<file path="src/rtl/paddle_game_engine.sv">
// ---------------------------------------------------------------------------
// paddle_game_engine
//   Ball-and-paddle game core sitting behind a VGA timing controller. Game
//   state advances once per frame (frame tick = y_pix==V_RES && x_pix==0);
//   pixel colour is produced one cycle after the incoming coordinates.
//
// Ports
//   pix_clk            pixel clock
//   reset              synchronous, active-high
//   btn_left/right     paddle move levels (already synchronised)
//   btn_serve          start / restart
//   x_pix, y_pix       current pixel coordinates
//   de_in              display enable from the timing controller
//   de_out             de_in delayed one cycle
//   r_out/g_out/b_out  COLOR_W-bit colour channels (0 while de is low)
//   game_state         IDLE=0 SERVE=1 PLAY=2 MISS=3 OVER=4
//   lives_left         remaining lives
//   score              paddle hits, saturating at 255
//
// Build option
//   SPEEDUP_EN : when defined, every 4th paddle hit raises the ball speed by
//                one up to BALL_SPEED_MAX; otherwise the speed is fixed.
// ---------------------------------------------------------------------------
module paddle_game_engine #(
    parameter int H_RES          = 640,
    parameter int V_RES          = 480,
    parameter int BALL_SIZE      = 10,
    parameter int BALL_SPEED     = 5,
    parameter int BALL_SPEED_MAX = 9,
    parameter int PDL_WIDTH      = 50,
    parameter int PDL_HEIGHT     = 10,
    parameter int PDL_SPEED      = 4,
    parameter int LIVES          = 3,
    parameter int SERVE_FRAMES   = 60,
    parameter int MISS_FRAMES    = 30,
    parameter int COLOR_W        = 8
) (
    input  logic               pix_clk,
    input  logic               reset,
    input  logic               btn_left,
    input  logic               btn_right,
    input  logic               btn_serve,
    input  logic [9:0]         x_pix,
    input  logic [9:0]         y_pix,
    input  logic               de_in,
    output logic               de_out,
    output logic [COLOR_W-1:0] r_out,
    output logic [COLOR_W-1:0] g_out,
    output logic [COLOR_W-1:0] b_out,
    output logic [2:0]         game_state,
    output logic [3:0]         lives_left,
    output logic [7:0]         score
);

    typedef enum logic [2:0] {
        ST_IDLE  = 3'd0,
        ST_SERVE = 3'd1,
        ST_PLAY  = 3'd2,
        ST_MISS  = 3'd3,
        ST_OVER  = 3'd4
    } state_e;

    // 11-bit geometry so that position + size + speed never wraps
    localparam int CW = 11;
    localparam logic [CW-1:0] HR       = CW'(H_RES);
    localparam logic [CW-1:0] VR       = CW'(V_RES);
    localparam logic [CW-1:0] BS       = CW'(BALL_SIZE);
    localparam logic [CW-1:0] PW       = CW'(PDL_WIDTH);
    localparam logic [CW-1:0] PS       = CW'(PDL_SPEED);
    localparam logic [CW-1:0] BSPD     = CW'(BALL_SPEED);
    localparam logic [CW-1:0] PDL_MAX  = CW'(H_RES - PDL_WIDTH);
    localparam logic [CW-1:0] PDL_INIT = CW'((H_RES - PDL_WIDTH) / 2);
    localparam logic [CW-1:0] PARK_OFS = CW'((PDL_WIDTH - BALL_SIZE) / 2);
    localparam logic [CW-1:0] PARK_Y   = CW'(V_RES - PDL_HEIGHT - BALL_SIZE);
    localparam logic [CW-1:0] PDL_TOP  = CW'(V_RES - PDL_HEIGHT);
    localparam logic [15:0]   SERVE_LD = 16'(SERVE_FRAMES);
    localparam logic [15:0]   MISS_LD  = 16'(MISS_FRAMES);
    localparam logic [3:0]    LIVES_LD = 4'(LIVES);
    localparam int            NREP     = (COLOR_W + 3) / 4;

    if (LIVES < 1 || LIVES > 15 || COLOR_W < 4 || BALL_SPEED_MAX < BALL_SPEED) begin : g_param_chk
        $error("paddle_game_engine: parameter set out of range");
    end

    // ---------------------------------------------------------------------
    // State
    // ---------------------------------------------------------------------
    state_e          state_q;
    logic [3:0]      lives_q;
    logic [7:0]      score_q;
    logic [15:0]     cnt_q;
    logic [CW-1:0]   pdl_q;
    logic [CW-1:0]   qx_q, qy_q;
    logic            qdx_q;   // 0 = right, 1 = left
    logic            qdy_q;   // 1 = up,    0 = down
    logic [CW-1:0]   spd;

`ifdef SPEEDUP_EN
    logic [CW-1:0]   spd_q;
    localparam logic [CW-1:0] BSMAX = CW'(BALL_SPEED_MAX);
    assign spd = spd_q;
`else
    assign spd = BSPD;
`endif

    logic            frame_tick;
    assign frame_tick = ({1'b0, y_pix} == VR) && (x_pix == 10'd0);

    // ---------------------------------------------------------------------
    // Paddle next position (applied only on frame ticks in IDLE/SERVE/PLAY)
    // ---------------------------------------------------------------------
    logic [CW-1:0] pdl_d;
    always_comb begin
        pdl_d = pdl_q;
        if (btn_left && !btn_right)
            pdl_d = (pdl_q < PS) ? '0 : pdl_q - PS;
        else if (btn_right && !btn_left)
            pdl_d = (pdl_q + PS > PDL_MAX) ? PDL_MAX : pdl_q + PS;
    end

    // ---------------------------------------------------------------------
    // Ball physics for one PLAY frame; collision uses the paddle position
    // as it stood before this tick's paddle move.
    // ---------------------------------------------------------------------
    logic [CW-1:0] qx_d, qy_d;
    logic          qdx_d, qdy_d;
    logic          overlap, hit, miss;
    logic [7:0]    score_inc;

    assign overlap   = (qx_q + BS > pdl_q) && (qx_q < pdl_q + PW);
    assign score_inc = (score_q == 8'hFF) ? 8'hFF : score_q + 8'd1;

    always_comb begin
        qx_d  = qx_q;
        qy_d  = qy_q;
        qdx_d = qdx_q;
        qdy_d = qdy_q;
        hit   = 1'b0;
        miss  = 1'b0;

        if (!qdx_q) begin
            if (qx_q + BS + spd >= HR) begin
                qx_d  = HR - BS;
                qdx_d = 1'b1;
            end else begin
                qx_d = qx_q + spd;
            end
        end else if (qx_q < spd) begin
            qx_d  = '0;
            qdx_d = 1'b0;
        end else begin
            qx_d = qx_q - spd;
        end

        if (qdy_q) begin
            if (qy_q < spd) begin
                qy_d  = '0;
                qdy_d = 1'b0;
            end else begin
                qy_d = qy_q - spd;
            end
        end else if (overlap && (qy_q + BS + spd >= PDL_TOP)) begin
            hit   = 1'b1;
            qy_d  = PARK_Y;
            qdy_d = 1'b1;
        end else if (!overlap && (qy_q + BS + spd >= VR)) begin
            miss  = 1'b1;   // ball leaves play; y is left where it was
        end else begin
            qy_d = qy_q + spd;
        end
    end

    // ---------------------------------------------------------------------
    // Game FSM with all game registers
    // ---------------------------------------------------------------------
    always_ff @(posedge pix_clk) begin
        if (reset) begin
            state_q <= ST_IDLE;
            lives_q <= LIVES_LD;
            score_q <= '0;
            cnt_q   <= '0;
            pdl_q   <= PDL_INIT;
            qx_q    <= PDL_INIT + PARK_OFS;
            qy_q    <= PARK_Y;
            qdx_q   <= 1'b0;
            qdy_q   <= 1'b1;
`ifdef SPEEDUP_EN
            spd_q   <= BSPD;
`endif
        end else begin
            case (state_q)
                ST_IDLE: begin
                    if (frame_tick) begin
                        pdl_q <= pdl_d;
                        qx_q  <= pdl_d + PARK_OFS;
                        qy_q  <= PARK_Y;
                        qdx_q <= 1'b0;
                        qdy_q <= 1'b1;
                    end
                    if (btn_serve) begin
                        state_q <= ST_SERVE;
                        cnt_q   <= SERVE_LD;
`ifdef SPEEDUP_EN
                        spd_q   <= BSPD;
`endif
                    end
                end

                ST_SERVE: begin
                    if (frame_tick) begin
                        pdl_q <= pdl_d;
                        qx_q  <= pdl_d + PARK_OFS;
                        qy_q  <= PARK_Y;
                        qdx_q <= 1'b0;
                        qdy_q <= 1'b1;
                        if (cnt_q <= 16'd1) state_q <= ST_PLAY;
                        else                cnt_q   <= cnt_q - 16'd1;
                    end
                end

                ST_PLAY: begin
                    if (frame_tick) begin
                        pdl_q <= pdl_d;
                        qx_q  <= qx_d;
                        qdx_q <= qdx_d;
                        qy_q  <= qy_d;
                        qdy_q <= qdy_d;
                        if (miss) begin
                            state_q <= ST_MISS;
                            cnt_q   <= MISS_LD;
                            if (lives_q != 4'd0) lives_q <= lives_q - 4'd1;
                        end
                        if (hit) begin
                            score_q <= score_inc;
`ifdef SPEEDUP_EN
                            if (score_inc[1:0] == 2'd0 && spd_q < BSMAX)
                                spd_q <= spd_q + 1'b1;
`endif
                        end
                    end
                end

                ST_MISS: begin
                    if (frame_tick) begin
                        if (cnt_q <= 16'd1) begin
                            if (lives_q == 4'd0) begin
                                state_q <= ST_OVER;
                            end else begin
                                state_q <= ST_SERVE;
                                cnt_q   <= SERVE_LD;
                                qx_q    <= pdl_q + PARK_OFS;
                                qy_q    <= PARK_Y;
                                qdx_q   <= 1'b0;
                                qdy_q   <= 1'b1;
`ifdef SPEEDUP_EN
                                spd_q   <= BSPD;
`endif
                            end
                        end else begin
                            cnt_q <= cnt_q - 16'd1;
                        end
                    end
                end

                ST_OVER: begin
                    if (btn_serve) begin
                        state_q <= ST_IDLE;
                        lives_q <= LIVES_LD;
                        score_q <= '0;
                        qx_q    <= pdl_q + PARK_OFS;
                        qy_q    <= PARK_Y;
                        qdx_q   <= 1'b0;
                        qdy_q   <= 1'b1;
                    end
                end

                default: state_q <= ST_IDLE;
            endcase
        end
    end

    assign game_state = state_q;
    assign lives_left = lives_q;
    assign score      = score_q;

    // ---------------------------------------------------------------------
    // Render: ball over paddle over background, one register stage
    // ---------------------------------------------------------------------
    function automatic logic [COLOR_W-1:0] expand(input logic [3:0] n);
        logic [4*NREP-1:0] rep;
        rep = {NREP{n}};
        return rep[4*NREP-1 -: COLOR_W];
    endfunction

    logic [CW-1:0] xe, ye;
    logic          in_ball, in_pdl;
    logic [11:0]   col;

    assign xe = {1'b0, x_pix};
    assign ye = {1'b0, y_pix};
    assign in_ball = (state_q != ST_MISS) &&
                     (xe >= qx_q) && (xe < qx_q + BS) &&
                     (ye >= qy_q) && (ye < qy_q + BS);
    assign in_pdl  = (xe >= pdl_q) && (xe < pdl_q + PW) &&
                     (ye >= PDL_TOP) && (ye < VR);

    always_comb begin
        col = (state_q == ST_OVER) ? 12'h700 : 12'h137;
        if (in_ball)     col = 12'hFFF;
        else if (in_pdl) col = 12'hF9F;
    end

    always_ff @(posedge pix_clk) begin
        if (reset) begin
            de_out <= 1'b0;
            r_out  <= '0;
            g_out  <= '0;
            b_out  <= '0;
        end else begin
            de_out <= de_in;
            r_out  <= de_in ? expand(col[11:8]) : '0;
            g_out  <= de_in ? expand(col[7:4])  : '0;
            b_out  <= de_in ? expand(col[3:0])  : '0;
        end
    end

endmodule

</file>
<file path="config.mk">
export PLATFORM = ihp-sg13g2
export DESIGN_NAME = paddle_game_engine
export DESIGN_NICKNAME = d
export VERILOG_FILES = /design/src/rtl/paddle_game_engine.sv
export SDC_FILE = /design/constraint.sdc
export NUM_CORES = 1
export LEC_CHECK = 0
export BUFFER_PORTS_ARGS = -buffer_cell sg13g2_buf_4
export CORE_MARGIN = 20
export CORE_UTILIZATION = 50
export CTS_CLUSTER_SIZE = 4
export DETAILED_ROUTE_END_ITERATION = 8
export PLACE_DENSITY = 0.68
export SYNTH_ARGS = -nofsm -noshare
export SYNTH_HDL_FRONTEND = slang
export SYNTH_SLANG_ARGS = --single-unit
</file>
<file path="constraint.sdc">
create_clock -name pix_clk -period 5.7 [get_ports pix_clk]
set_input_delay 1.425 -clock pix_clk [delete_from_list [all_inputs] [get_ports pix_clk]]
set_output_delay 1.425 -clock pix_clk [all_outputs]
set_load 0.01 [all_outputs]
</file>
Word level (Yosys, flattened, before mapping)
Index checks and enable logic that the tools add are counted.

operators by class
  $add $sub $neg = 16
  $mul = 0
  divide/modulo/power cells = 0
  magnitude comparators = 18
  equal/unequal tests = 22
  shift-type cells = 0
  muxes and demuxes = 81
  bitwise operators = 1
  reductions and logical operators = 33

operators with widths
  cell                   number
  $mux 11                24
  $mux 16                8
  $pmux 11 s4            2
  $pmux 16 s4            1
  $add 11x3->11 const B  5
  $ge 10x11->1           3
  $lt 10x11->1           3
  $lt 11x3->1 const B    3
  $sub 11x3->11 const B  3
  $mux 8                 4
  $mux 3                 9
  $mux 12                2
  $ne 2x2->1 const B     12
  $reduce_and 8->1       3
  $add 11x4->11 const B  2
  $add 11x5->11 const B  2
  $ge 11x9->1 const B    2
  $mux 1                 22
  $le 16x1->1 const B    1
  $mux 4                 4
  $pmux 8 s2             1
  $sub 16x1->16 const B  1
  $pmux 3 s5             1
  $logic_and 1x1->1      13
  33 further kinds       40

word-level totals
  bits in registers = 91
  latch bits = 0
  RAM bits = 0
  ROM bits = 0
  input bits = 26
  output and inout bits = 40
  word-level logic and storage cells = 184
  memories = 0

Longest topological paths before layout
Gate-level depths: netlist of run 1.

  depth after elaboration = 11
  depth in mapped cells = 15
  gate-level depth less buffers = 10

Worst setup path after synthesis of run 1
OpenSTA, ideal clock, no wires.

  path kind = input to register
  start = in btn_right
  end = reg qx_q[10]
  setup time = 0.127 ns
  data arrival time = 2.927 ns
  required time = 5.573 ns
  path slack = 2.646 ns
  cell stages on the path = 12
  buffers on the path = 2
  cell sequence = buf_1 > nand2b_1 > buf_1 > nor4_1 > a21o_1 > o21ai_1 > a221oi_1 > nand2b_1 > nor4_1 > nand2_1 > xor2_1 > o21ai_1

on the way
  longest elaborated chain between the ends = 6
  elaborated cells on any way between the ends = 8
  classes of those cells = add/sub: 1; mux: 4; reduce/logical: 3

RTL lines
  element                                               RTL line  RTL
  start: declaration                                    41        input logic btn_right,
  $logic_and 1x1->1 or $logic_not 1->1 (tied branches)  117, 115
  $mux 11 or $logic_and 1x1->1 (tied branches)          117, 115
  $mux 11 (*)                                           115       if (btn_left && !btn_right)
  $add 11x5->11 (*)                                     195, 212
  $mux 11 (*)                                           193, 210
  $pmux 11 s4 (*)                                       191       case (state_q)
  end signal: assignment                                195       qx_q <= pdl_d + PARK_OFS;
  end signal: assignment                                212       qx_q <= pdl_d + PARK_OFS;
  end signal: assignment                                224       qx_q <= qx_d;
  end: declaration                                      93        logic [CW-1:0] qx_q, qy_q;

Mark *: on every way between the ends. The rest lies on a longest branch, timed or not. The select of a mux whose other input is x is not followed.
A chain may end at the register's enable or synchronous reset.

Worst setup path in the final report of run 1
  start = in x_pix[3]
  end = reg cnt_q[7]

on the way
  longest elaborated chain between the ends = 4
  elaborated cells on any way between the ends = 6
  classes of those cells = eq/ne: 3; reduce/logical: 3

RTL lines
  element                                RTL line  RTL
  start: declaration                     43        input logic [9:0] x_pix,
  $logic_not 10->1 (*)                   107       assign frame_tick = ({1'b0, y_pix} == VR) && (x_pix == 10'd0);
  $logic_and 1x1->1 (*)                  107
  $ne 2x2->1 (no source line)            -
  $reduce_and 8->1 (no source line) (*)  -
  end signal: assignment                 217       else cnt_q <= cnt_q - 16'd1;
  end signal: assignment                 260       cnt_q <= cnt_q - 16'd1;
  end: declaration                       91        logic [15:0] cnt_q;

Mark *: on every way between the ends. The rest lies on a longest branch, timed or not.

==> results of run 1 <==
==> cell type report <==
class / instances / area share (%)
clock buffers: 17 / 4.45
clock inverters: 7 / 0.226
inverters: 70 / 2.26
multi-input cells: 1025 / 58.3
flip-flops and latches: 73 / 21.2
tie cells: 73 / 3.15
repair buffers: 175 / 10.3
==> registers in the layout, summed over array words and instances, names as in the netlist, 3 cells and up <==
name	count
pdl_q	11
g_out	3
lives_left	4
cnt_q	16
qy_q	11
score	8
game_state	3
r_out	3
qx_q	11
==> layer usage <==
layer	track usage (%)	up-vias	wire length (µm)
Metal2	25.2	4412	17100
Metal3	17.8	384	17000
Metal4	0.402	11	2240
Metal5	0	-	75
Metal1	-	4821	-
==> worst reg2reg max path, stage delays in order (launching register included) <==
cell and delay (ns):
sg13g2_dfrbpq_1 0.22, sg13g2_buf_1 0.22, sg13g2_or2_1 0.19, sg13g2_o21ai_1 0.18, sg13g2_nor3_2 0.24, sg13g2_mux2_1 0.21, sg13g2_or3_1 0.17, sg13g2_a221oi_1 0.26
sg13g2_or3_1 0.25, sg13g2_a21oi_1 0.14, sg13g2_nor2_1 0.22, sg13g2_buf_1 0.19, sg13g2_a221oi_1 0.10
==> Yosys cell counts <==
cell	instances	share of area, %
sg13g2_a21o_1	29	2.5
sg13g2_a21oi_1	129	7.8
sg13g2_a21oi_2	1	0.097
sg13g2_a221oi_1	43	4.2
sg13g2_a22oi_1	38	2.7
sg13g2_and2_1	40	2.4
sg13g2_and3_1	10	0.85
sg13g2_and4_1	6	0.58
sg13g2_buf_1	123	5.9
sg13g2_buf_16	2	0.60
sg13g2_buf_2	21	1.3
sg13g2_buf_4	1	0.097
sg13g2_buf_8	2	0.31
sg13g2_dfrbpq_1	73	24
sg13g2_inv_1	70	2.5
sg13g2_mux2_1	7	0.85
sg13g2_nand2_1	129	6.2
sg13g2_nand2b_1	48	2.9
sg13g2_nand2b_2	1	0.097
sg13g2_nand3_1	61	3.7
sg13g2_nand3b_1	9	0.76
sg13g2_nand4_1	19	1.4
sg13g2_nor2_1	107	5.2
sg13g2_nor2b_1	27	1.6
sg13g2_nor2b_2	1	0.085
sg13g2_nor3_1	55	3.3
sg13g2_nor3_2	3	0.33
sg13g2_nor4_1	24	1.7
sg13g2_nor4_2	4	0.58
sg13g2_o21ai_1	174	11
sg13g2_or2_1	19	1.1
sg13g2_or3_1	9	0.76
sg13g2_or4_1	7	0.68
sg13g2_tiehi	1	0.048
sg13g2_xnor2_1	20	1.9
sg13g2_xor2_1	5	0.48
==> kinds of logic (layout without fill, tap and decap cells) <==
kind of cell,after synthesis,in the layout,share of synthesized area [%]
flip-flops,73,73,23.8
AO/OA/AOI/OAI,414,414,27.8
XOR/XNOR,25,25,2.42
other,1,73,0.0483
AND/OR/NAND/NOR,579,579,34.3
buffers and inverters,219,269,10.8
multiplexers,7,7,0.846
==> power by group <==
group | total, mW | internal [mW] | switching (mW)
clock network | 0.619 | 0.424 | 0.194
registers | 0.736 | 0.717 | 0.0189
logic | 0.351 | 0.133 | 0.219
==> cell usage in the layout (no fill, tap or decap), types with 3 or more instances in the layout <==
cell and n:
sg13g2_o21ai_1 174, sg13g2_nand2_1 129, sg13g2_a21oi_1 129, sg13g2_buf_1 110, sg13g2_nor2_1 107, sg13g2_inv_1 77
sg13g2_dfrbpq_1 73, sg13g2_tiehi 73, sg13g2_buf_4 65, sg13g2_nand3_1 61, sg13g2_nor3_1 55, sg13g2_nand2b_1 48
sg13g2_a221oi_1 43, sg13g2_and2_1 40, sg13g2_a22oi_1 38, sg13g2_a21o_1 29, sg13g2_nor2b_1 27, sg13g2_nor4_1 24
sg13g2_xnor2_1 20, sg13g2_or2_1 19, sg13g2_nand4_1 19, sg13g2_buf_16 16, sg13g2_and3_1 10, sg13g2_nand3b_1 9
sg13g2_or3_1 9, sg13g2_or4_1 7, sg13g2_mux2_1 7, sg13g2_and4_1 6, sg13g2_xor2_1 5, sg13g2_nor4_2 4
sg13g2_nor3_2 3
==> worst min-delay path by stage <==
stage,endpoint,slack [ns],depth (start not counted)
3_3_place_gp,cnt_q[15],0.27,2
6_report,cnt_q[15],0.28,2
3_5_place_dp,cnt_q[15],0.27,2
4_1_cts,cnt_q[15],0.28,2
2_1_floorplan,cnt_q[15],0.25,2
5_1_grt,cnt_q[15],0.30,2
==> impl_summary.txt, run 1 <==
----------------------------------------------------
[Outcome]
  Run status ... finished with violations
  Failing checks ... fanout limit

[Floorplan]
  Starting utilization of the core area ... 51.1%
  Die Span X ... 213 µm
  Boundary pin count ... 66
  Total number of tap cells ... 0
  Number of placement rows ... 45
  Placeable core region ... 29,400 µm²
  Area of the die ... 45,500 µm²
  Floorplan die height ... 213 µm

[Route]
  DRT antenna net count ... 0
  Drt total wl ... 36,400 µm
  Per-cell routed wire length ... 25.3 µm
  Drt pass-1 iters ... 5
  Vias per std cell ... 6.69
  Via count ... 9,628
  # DRC ... 0
  Violation count after the first detailed-route iteration ... 642

[Global route]
  Wire length of the first global-routing pass ... 57,400 µm
  Maximum number of pins on one net before global-route repair ... 17
  Congestion Overflow GR ... 0
  Number of global-route vias before repair ... 9,175
  Antenna violations before repair ... 0
  Global-route total usage across every layer ... 10.7%

[STA]
  Max frequency ... 314 MHz
  Actual transition at the worst max-transition pin ... 0.627 ns
  Fin Clk Skew ... 0.0281 ns
  Max-fanout violation count ... 1
  Worst max-slew margin expressed relative to the limit ... 75.0%
  Worst hold slack after final layout ... 0.276 ns
  Time the final worst path needs with I/O delays and setup ... 3.18 ns
  Final worst-path setup slack ... 2.52 ns
  Setup repair after global routing missed its margin ... no
  Number of hold-slack violations in the final timing report ... 0
  Setup violation total in the final timing report ... 0
  Fin crit share ... 55.8%
  Setup tns final ... 0 ns
  Pins over their slew limit ... 0

[Synthesis]
  Area of the mapped netlist ... 15,000 µm²
  Number of standard cells after synthesis ... 1,318
  Total number of yosys warnings ... 1
  Post-synthesis sequential area ratio ... 23.8%
  Synth unique cells ... 36
  Post-synthesis register bit count ... 73
  Mean instance size in the synthesized netlist ... 11.4 µm²

[Clock tree]
  Number of buffers between clock root and the deepest sink ... 2
  Gates resized, CTS repair ... 0
  Clock insertion delay at the later pin of the skew report ... 0.32 ns
  Number of clock sinks ... 73
  Clk root buf ... sg13g2_buf_8
  Clock-pin slew reported for the worst setup and hold paths after clock tree synthesis ... 0.03 ns
  Number of levels in the clock H-tree ... 4
  Post-CTS Hold Fix Bufs ... 0
  Number of post-CTS setup repair buffers ... 0
  TritonCTS clock tree ... built
  TritonCTS buffer count ... 17

[Setup path]
  Number of cells on the critical path ... 11
  CP endpoint kind ... register
  Worst Setup EP ... cnt_q[7]
  CP max stage delay ... 0.50 ns
  Chain of cells forming the critical path ... buf_4 > nor4_1 > and2_1 > nand4_1 > o21ai_1 > nand2b_1 > a21oi_1 > nand2_1 > or2_1 > and2_1 > a221oi_1
  Capturing point of the worst reg2reg path ... cnt_q[14]
  Reg2reg start ... pdl_q[5]
  Crit path max-delay family ... simple AND/OR/NAND/NOR gates
  Nature of the critical path startpoint ... input port
  Cell with the largest stage delay on the worst path ... sg13g2_nand4_1
  Crit path kind ... in -> reg
  Worst path bufs/invs ... 1
  Cells on worst reg2reg path ... 12
  Arrival time worst endpoint ... 3.35 ns
  Top cell by count, worst path ... sg13g2_and2_1
  Biggest fanout along the worst timing path ... 7
  Worst Setup SP ... x_pix[3]
  Required time of the critical path ... 5.87 ns
  Flop2flop setup slack ... 2.97 ns

[Layout]
  Sequential Area ... 3580 µm²
  Area of the multi-input gates ... 9820 µm²
  Post-Route Utilization ... 57.3%
  Fillers ... 1,765
  Post-synthesis to final-layout area growth ... 12.1%
  Final design instance area without fill ... 16,800 µm²
  NumNets Final ... 1,461
  Non-filler cells, final ... 1,440
  Inserted Diodes ... 0
  Fraction of layout instances using a drive strength above 1 ... 6.39%

[Power and ir drop]
  PwrDens ... 101 nW/µm²
  Sum of internal, switching and leakage power ... 1.71 mW
  Leakage power of the design ... 851 nW
  Max IR drop VDD ... 2.86 mV

[Placement]
  Number of placed cells counting well taps ... 1,416
  IO Port Bufs ... 65
  Dpl cell area ... 16,000 µm²
  Global placer's final weighted congestion ... 0.540
  Placement-stage worst setup slack ... 2.23 ns
  Detailed placer's ending HPWL ... 29,000 µm

[Worst hold path]
  Type of the most critical hold path ... reg -> reg
  Launch instance of the worst min-delay path ... cnt_q[15]

[Run]
  Maximum Capacitance Violations ... 0

----------------------------------------------------
Note: power is estimated with default switching activity, not from simulation.
==> run 2: changes to the inputs <==
- clock period: 5.7 -> 3.03 ns (I/O delays scaled with it)
==> run 2 against run 1 <==
The run still ends with fanout limit unresolved. Combinational power is 85% higher. Cell area up 0.31%. Clock-buffer cell count unchanged. First-iteration DRC count up 3.7%. Wire length down 0.50%. Clock power rose by 87%. Global-route usage down 0.13 points. Non-clock buffer count increased by 7. Worst hold slack got worse by 0.0079 ns. Cell count up 0.49%. Clock skew decreased by 0.022 ns. Critical path type is now reg -> reg. Critical endpoint is now score[4].
==> impl_summary.txt, run 2 (synthesized netlist as in run 1, its figures left out) <==
----------------------------------------------------
[Setup path]
  Crit path kind ... reg -> reg
  Arrival time worst endpoint ... 2.70 ns
  CP endpoint kind ... register
  Required time of the critical path ... 3.16 ns
  Nature of the critical path startpoint ... register
  Biggest fanout along the worst timing path ... 8
  Cells on worst reg2reg path ... 11

[Floorplan]
  Area of the die ... 45,500 µm²
  Starting utilization of the core area ... 51.1%
  Boundary pin count ... 66
  Placeable core region ... 29,400 µm²
  Number of placement rows ... 45
  Floorplan die height ... 213 µm
  Die Span X ... 213 µm
  Total number of tap cells ... 0

[STA]
  Max-fanout violation count ... 1
  Worst hold slack after final layout ... 0.268 ns
  Worst max-slew margin expressed relative to the limit ... 80.1%
  Actual transition at the worst max-transition pin ... 0.498 ns
  Setup tns final ... 0 ns
  Time the final worst path needs with I/O delays and setup ... 2.57 ns
  Fin crit share ... 84.9%
  Setup violation total in the final timing report ... 0
  Max frequency ... 389 MHz
  Number of hold-slack violations in the final timing report ... 0
  Pins over their slew limit ... 0
  Setup repair after global routing missed its margin ... no
  Fin Clk Skew ... 0.00604 ns
  Final worst-path setup slack ... 0.458 ns

[Layout]
  Post-synthesis to final-layout area growth ... 12.4%
  Register with the highest flop count ... cnt_q
  NumNets Final ... 1,468
  Max FFs per register ... 16
  Fillers ... 1,733
  Fraction of layout instances using a drive strength above 1 ... 6.43%
  Commonest non-fill, non-tap cell in the layout ... sg13g2_o21ai_1
  Inserted Diodes ... 0
  Post-Route Utilization ... 57.4%
  Leading cell types in the layout, fill and taps excluded ... sg13g2_o21ai_1 (174), sg13g2_nand2_1 (129), sg13g2_a21oi_1 (129), sg13g2_buf_1 (116), sg13g2_nor2_1 (107)

[Outcome]
  Run status ... finished with violations
  Failing checks ... fanout limit

[Route]
  Violation count after the first detailed-route iteration ... 666
  Per-cell routed wire length ... 25.0 µm
  Metal3 layer wire length in the routed design ... 16,600 µm
  Wire length on Metal4 ... 2360 µm
  Drt total wl ... 36,200 µm
  Metal2 Routed Length ... 17,100 µm
  DRT antenna net count ... 0
  DR top layer ... Metal5
  Via count ... 9,646
  Drt pass-1 iters ... 5
  Vias per std cell ... 6.67
  # DRC ... 0

[Placement]
  Detailed placer's ending HPWL ... 29,100 µm
  Placement-stage worst setup slack ... 0.387 ns
  IO Port Bufs ... 65
  Global placer's final weighted congestion ... 0.561

[Power and ir drop]
  PwrDens ... 189 nW/µm²
  Leakage power of the design ... 855 nW
  Sum of internal, switching and leakage power ... 3.20 mW
  Max IR drop VDD ... 6.59 mV

[Global route]
  Antenna violations before repair ... 0
  Congestion Overflow GR ... 0
  Wire length of the first global-routing pass ... 56,900 µm
  Number of global-route vias before repair ... 9,083
  Global-route total usage across every layer ... 10.5%
  Maximum number of pins on one net before global-route repair ... 17

[Worst hold path]
  Hold Crit Depth ... 2
  Type of the most critical hold path ... reg -> reg

[Clock tree]
  TritonCTS clock tree ... built
  Number of buffers between clock root and the deepest sink ... 2
  Number of levels in the clock H-tree ... 4
  Gates resized, CTS repair ... 0
  TritonCTS buffer count ... 17
  Number of post-CTS setup repair buffers ... 0
  Number of clock sinks ... 73
  Clock insertion delay at the later pin of the skew report ... 0.30 ns
  Clk root buf ... sg13g2_buf_8
  Clock-pin slew reported for the worst setup and hold paths after clock tree synthesis ... 0.03 ns
  Post-CTS Hold Fix Bufs ... 0

[Run]
  Maximum Capacitance Violations ... 0

----------------------------------------------------
run 2: changes by cell type in the layout (fill, tap and decap cells not counted):
cell          before  now
sg13g2_buf_2       0    1
sg13g2_buf_1     110  116
run 2: stage by stage:
stage | std cells | instance area, µm²
final | 1447 | 16900
after global routing | 1447 | 16900
after CTS | 1447 | 16900
after detailed placement | 1423 | 16100
after global placement | 1423 | 16100
after floorplan | 1390 | 15500
run 2: where the power goes:
group	switching, mW	total [mW]	internal (mW)
Combinational	0.400	0.651	0.251
Sequential	0.0377	1.39	1.35
Clock	0.361	1.16	0.797
run 2: layout make-up:
type / count / area (µm²) / area share, %
Timing Repair Buffer: 182 / 1790 / 10.6
Tie cell: 73 / 530 / 3.14
Multi-Input combinational cell: 1025 / 9820 / 58.1
Clock buffer: 17 / 749 / 4.44
Sequential cell: 73 / 3580 / 21.2
Clock inverter: 7 / 38.1 / 0.226
Inverter: 70 / 381 / 2.26
run 2: worst max-delay path, stage by stage (launching register included):
cell             delay, ns
sg13g2_dfrbpq_1       0.25
sg13g2_a21o_1         0.25
sg13g2_nand3_1        0.35
sg13g2_o21ai_1        0.23
sg13g2_nand4_1        0.15
sg13g2_o21ai_1        0.07
sg13g2_nand3_1        0.18
sg13g2_nor3_2         0.26
sg13g2_nand3_1        0.16
sg13g2_buf_1          0.19
sg13g2_and2_1         0.11
sg13g2_nor4_1         0.20
run 2: worst paths after layout:
| kind | slack, ns | to | start |
|---|---|---|---|
| hold / removal | 0.27 | cnt_q[15] | cnt_q[15] |
| setup / recovery | 0.46 | score[4] | qx_q[1] |
| hold reg to reg | 0.27 | cnt_q[15] | cnt_q[15] |
| setup reg to reg | 0.46 | score[4] | qx_q[1] |
run 2: layer usage:
layer | global-route usage (%) | vias to the layer above
Metal5 | 0 | -
Metal4 | 0.658 | 8
Metal1 | - | 4827
Metal2 | 25.7 | 4426
Metal3 | 16.8 | 385
==> run 3: changes to the inputs <==
- clock period: 3.03 -> 2.5 ns (I/O delays scaled with it)
==> run 3 against run 2 <==
The run still ends with fanout limit unresolved. Clock-buffer cell count did not move. Clock skew rose by 0.0027 ns. Sequential power rose by 21%. Critical path type unchanged.
==> impl_summary.txt, run 3 (synthesized netlist as in run 1, its figures left out) <==
----------------------------------------------------
[Global route]
  Wire length of the first global-routing pass ... 58,600 µm
  Global-route total usage across every layer ... 10.8%
  Number of global-route vias before repair ... 9,544
  Antenna violations before repair ... 0
  Congestion Overflow GR ... 0
  Maximum number of pins on one net before global-route repair ... 17

[Placement]
  Detailed placer's ending HPWL ... 29,400 µm
  IO Port Bufs ... 65
  Dpl cell area ... 16,300 µm²
  Global placer's final weighted congestion ... 0.540

[Layout]
  Leading cell types in the layout, fill and taps excluded ... sg13g2_o21ai_1 (174), sg13g2_buf_1 (143), sg13g2_nand2_1 (129), sg13g2_a21oi_1 (128), sg13g2_nor2_1 (107)
  Final design instance area without fill ... 17,100 µm²
  Max FFs per register ... 16
  Inserted Diodes ... 0
  NumNets Final ... 1,500
  Post-synthesis to final-layout area growth ... 14.2%
  Fraction of layout instances using a drive strength above 1 ... 6.83%
  Register with the highest flop count ... cnt_q
  Commonest non-fill, non-tap cell in the layout ... sg13g2_o21ai_1

[Clock tree]
  Clock insertion delay at the later pin of the skew report ... 0.31 ns
  TritonCTS buffer count ... 17
  Number of clock sinks ... 73
  Number of levels in the clock H-tree ... 4
  Clock-pin slew reported for the worst setup and hold paths after clock tree synthesis ... 0.03 ns
  Clk root buf ... sg13g2_buf_8
  Number of buffers between clock root and the deepest sink ... 2
  TritonCTS clock tree ... built

[Setup path]
  Required time of the critical path ... 2.67 ns
  Nature of the critical path startpoint ... register
  Biggest fanout along the worst timing path ... 8
  Arrival time worst endpoint ... 2.50 ns
  Cell with the largest stage delay on the worst path ... sg13g2_dfrbpq_1
  Worst path bufs/invs ... 2
  CP endpoint kind ... register
  Crit path kind ... reg -> reg
  Chain of cells forming the critical path ... and3_1 > o21ai_1 > nor3_2 > buf_1 > nor3_1 > or3_1 > a221oi_1 > or3_1 > a21oi_1 > nor2_1 > buf_1 > a221oi_1
  Crit path max-delay family ... simple AND/OR/NAND/NOR gates
  CP max stage delay ... 0.24 ns

[Route]
  Drt pass-1 iters ... 5
  Vias per std cell ... 6.63
  Via count ... 9,806
  Drt total wl ... 37,000 µm
  DRT antenna net count ... 0
  Violation count after the first detailed-route iteration ... 665
  Per-cell routed wire length ... 25.0 µm
  # DRC ... 0

[Floorplan]
  Number of placement rows ... 45
  Placeable core region ... 29,400 µm²
  Boundary pin count ... 66
  Die Span X ... 213 µm
  Total number of tap cells ... 0
  Area of the die ... 45,500 µm²
  Floorplan die height ... 213 µm
  Starting utilization of the core area ... 51.1%

[STA]
  Setup violation total in the final timing report ... 0
  Max-fanout violation count ... 1
  Max frequency ... 429 MHz
  Worst max-slew margin expressed relative to the limit ... 84.8%
  Worst hold slack after final layout ... 0.273 ns
  Number of hold-slack violations in the final timing report ... 0
  Setup tns final ... 0 ns
  Fin Clk Skew ... 0.00878 ns
  Pins over their slew limit ... 0
  Actual transition at the worst max-transition pin ... 0.380 ns
  Fin crit share ... 93.3%
  Setup repair after global routing missed its margin ... no
  Time the final worst path needs with I/O delays and setup ... 2.33 ns

[Power and ir drop]
  Leakage power of the design ... 829 nW
  Max IR drop VDD ... 5.48 mV
  PwrDens ... 227 nW/µm²

[Worst hold path]
  Type of the most critical hold path ... reg -> reg

[Outcome]
  Failing checks ... fanout limit
  Run status ... finished with violations

[Run]
  Maximum Capacitance Violations ... 0

----------------------------------------------------
## run 3: timing repair
action                     CTS  global route
gates resized for setup      0             3
hold endpoints to repair     0             0
setup endpoints to repair    0            25
setup buffers                0             9
hold buffers                 0             0
## run 3: stage by stage
step	utilization (%)	total power, mW	worst slack [ns]	instances
after floorplan	-	2.26	0.246	1390
after global placement	55.3	2.48	0.0427	1446
after detailed placement	55.3	2.49	0.109	1446
after CTS	58.0	3.91	0.0655	1470
after global routing	58.3	4.06	0.0145	1479
final	58.3	3.90	0.168	1479
## run 3: cell type report
class / instances / area (µm²)
timing repair buffer: 214 / 2040
tie: 73 / 530
clock buffer: 17 / 749
multi-input combinational: 1025 / 9830
clock inverter: 7 / 38.1
inverter: 70 / 381
sequential: 73 / 3580
fill: 1770 / 12200
## run 3: worst paths after layout
path | from | end | slack [ns] | depth (start not counted)
max | pdl_q[1] | cnt_q[8] | 0.17 | 12
min | cnt_q[15] | cnt_q[15] | 0.27 | 2
max reg2reg | pdl_q[1] | cnt_q[8] | 0.17 | 12
min reg2reg | cnt_q[15] | cnt_q[15] | 0.27 | 2
## run 3: tightest hold or removal path, stage by stage, from the launching register on
cell,delay (ns)
sg13g2_dfrbpq_1,0.17
sg13g2_nand2_1,0.03
sg13g2_a21oi_1,0.03
## run 3: report_power, final
group	total, mW	internal (mW)	switching, mW
Combinational	0.804	0.304	0.500
Sequential	1.68	1.64	0.0478
Clock	1.41	0.966	0.441
## run 3: routing by layer
layer | routed length [µm] | part of all wire (%) | GRT usage [%]
Metal2 | 17300 | 47 | 25.3
Metal3 | 17000 | 46 | 17.8
Metal4 | 2680 | 7.2 | 1.10
Metal5 | 90 | 0.24 | 0
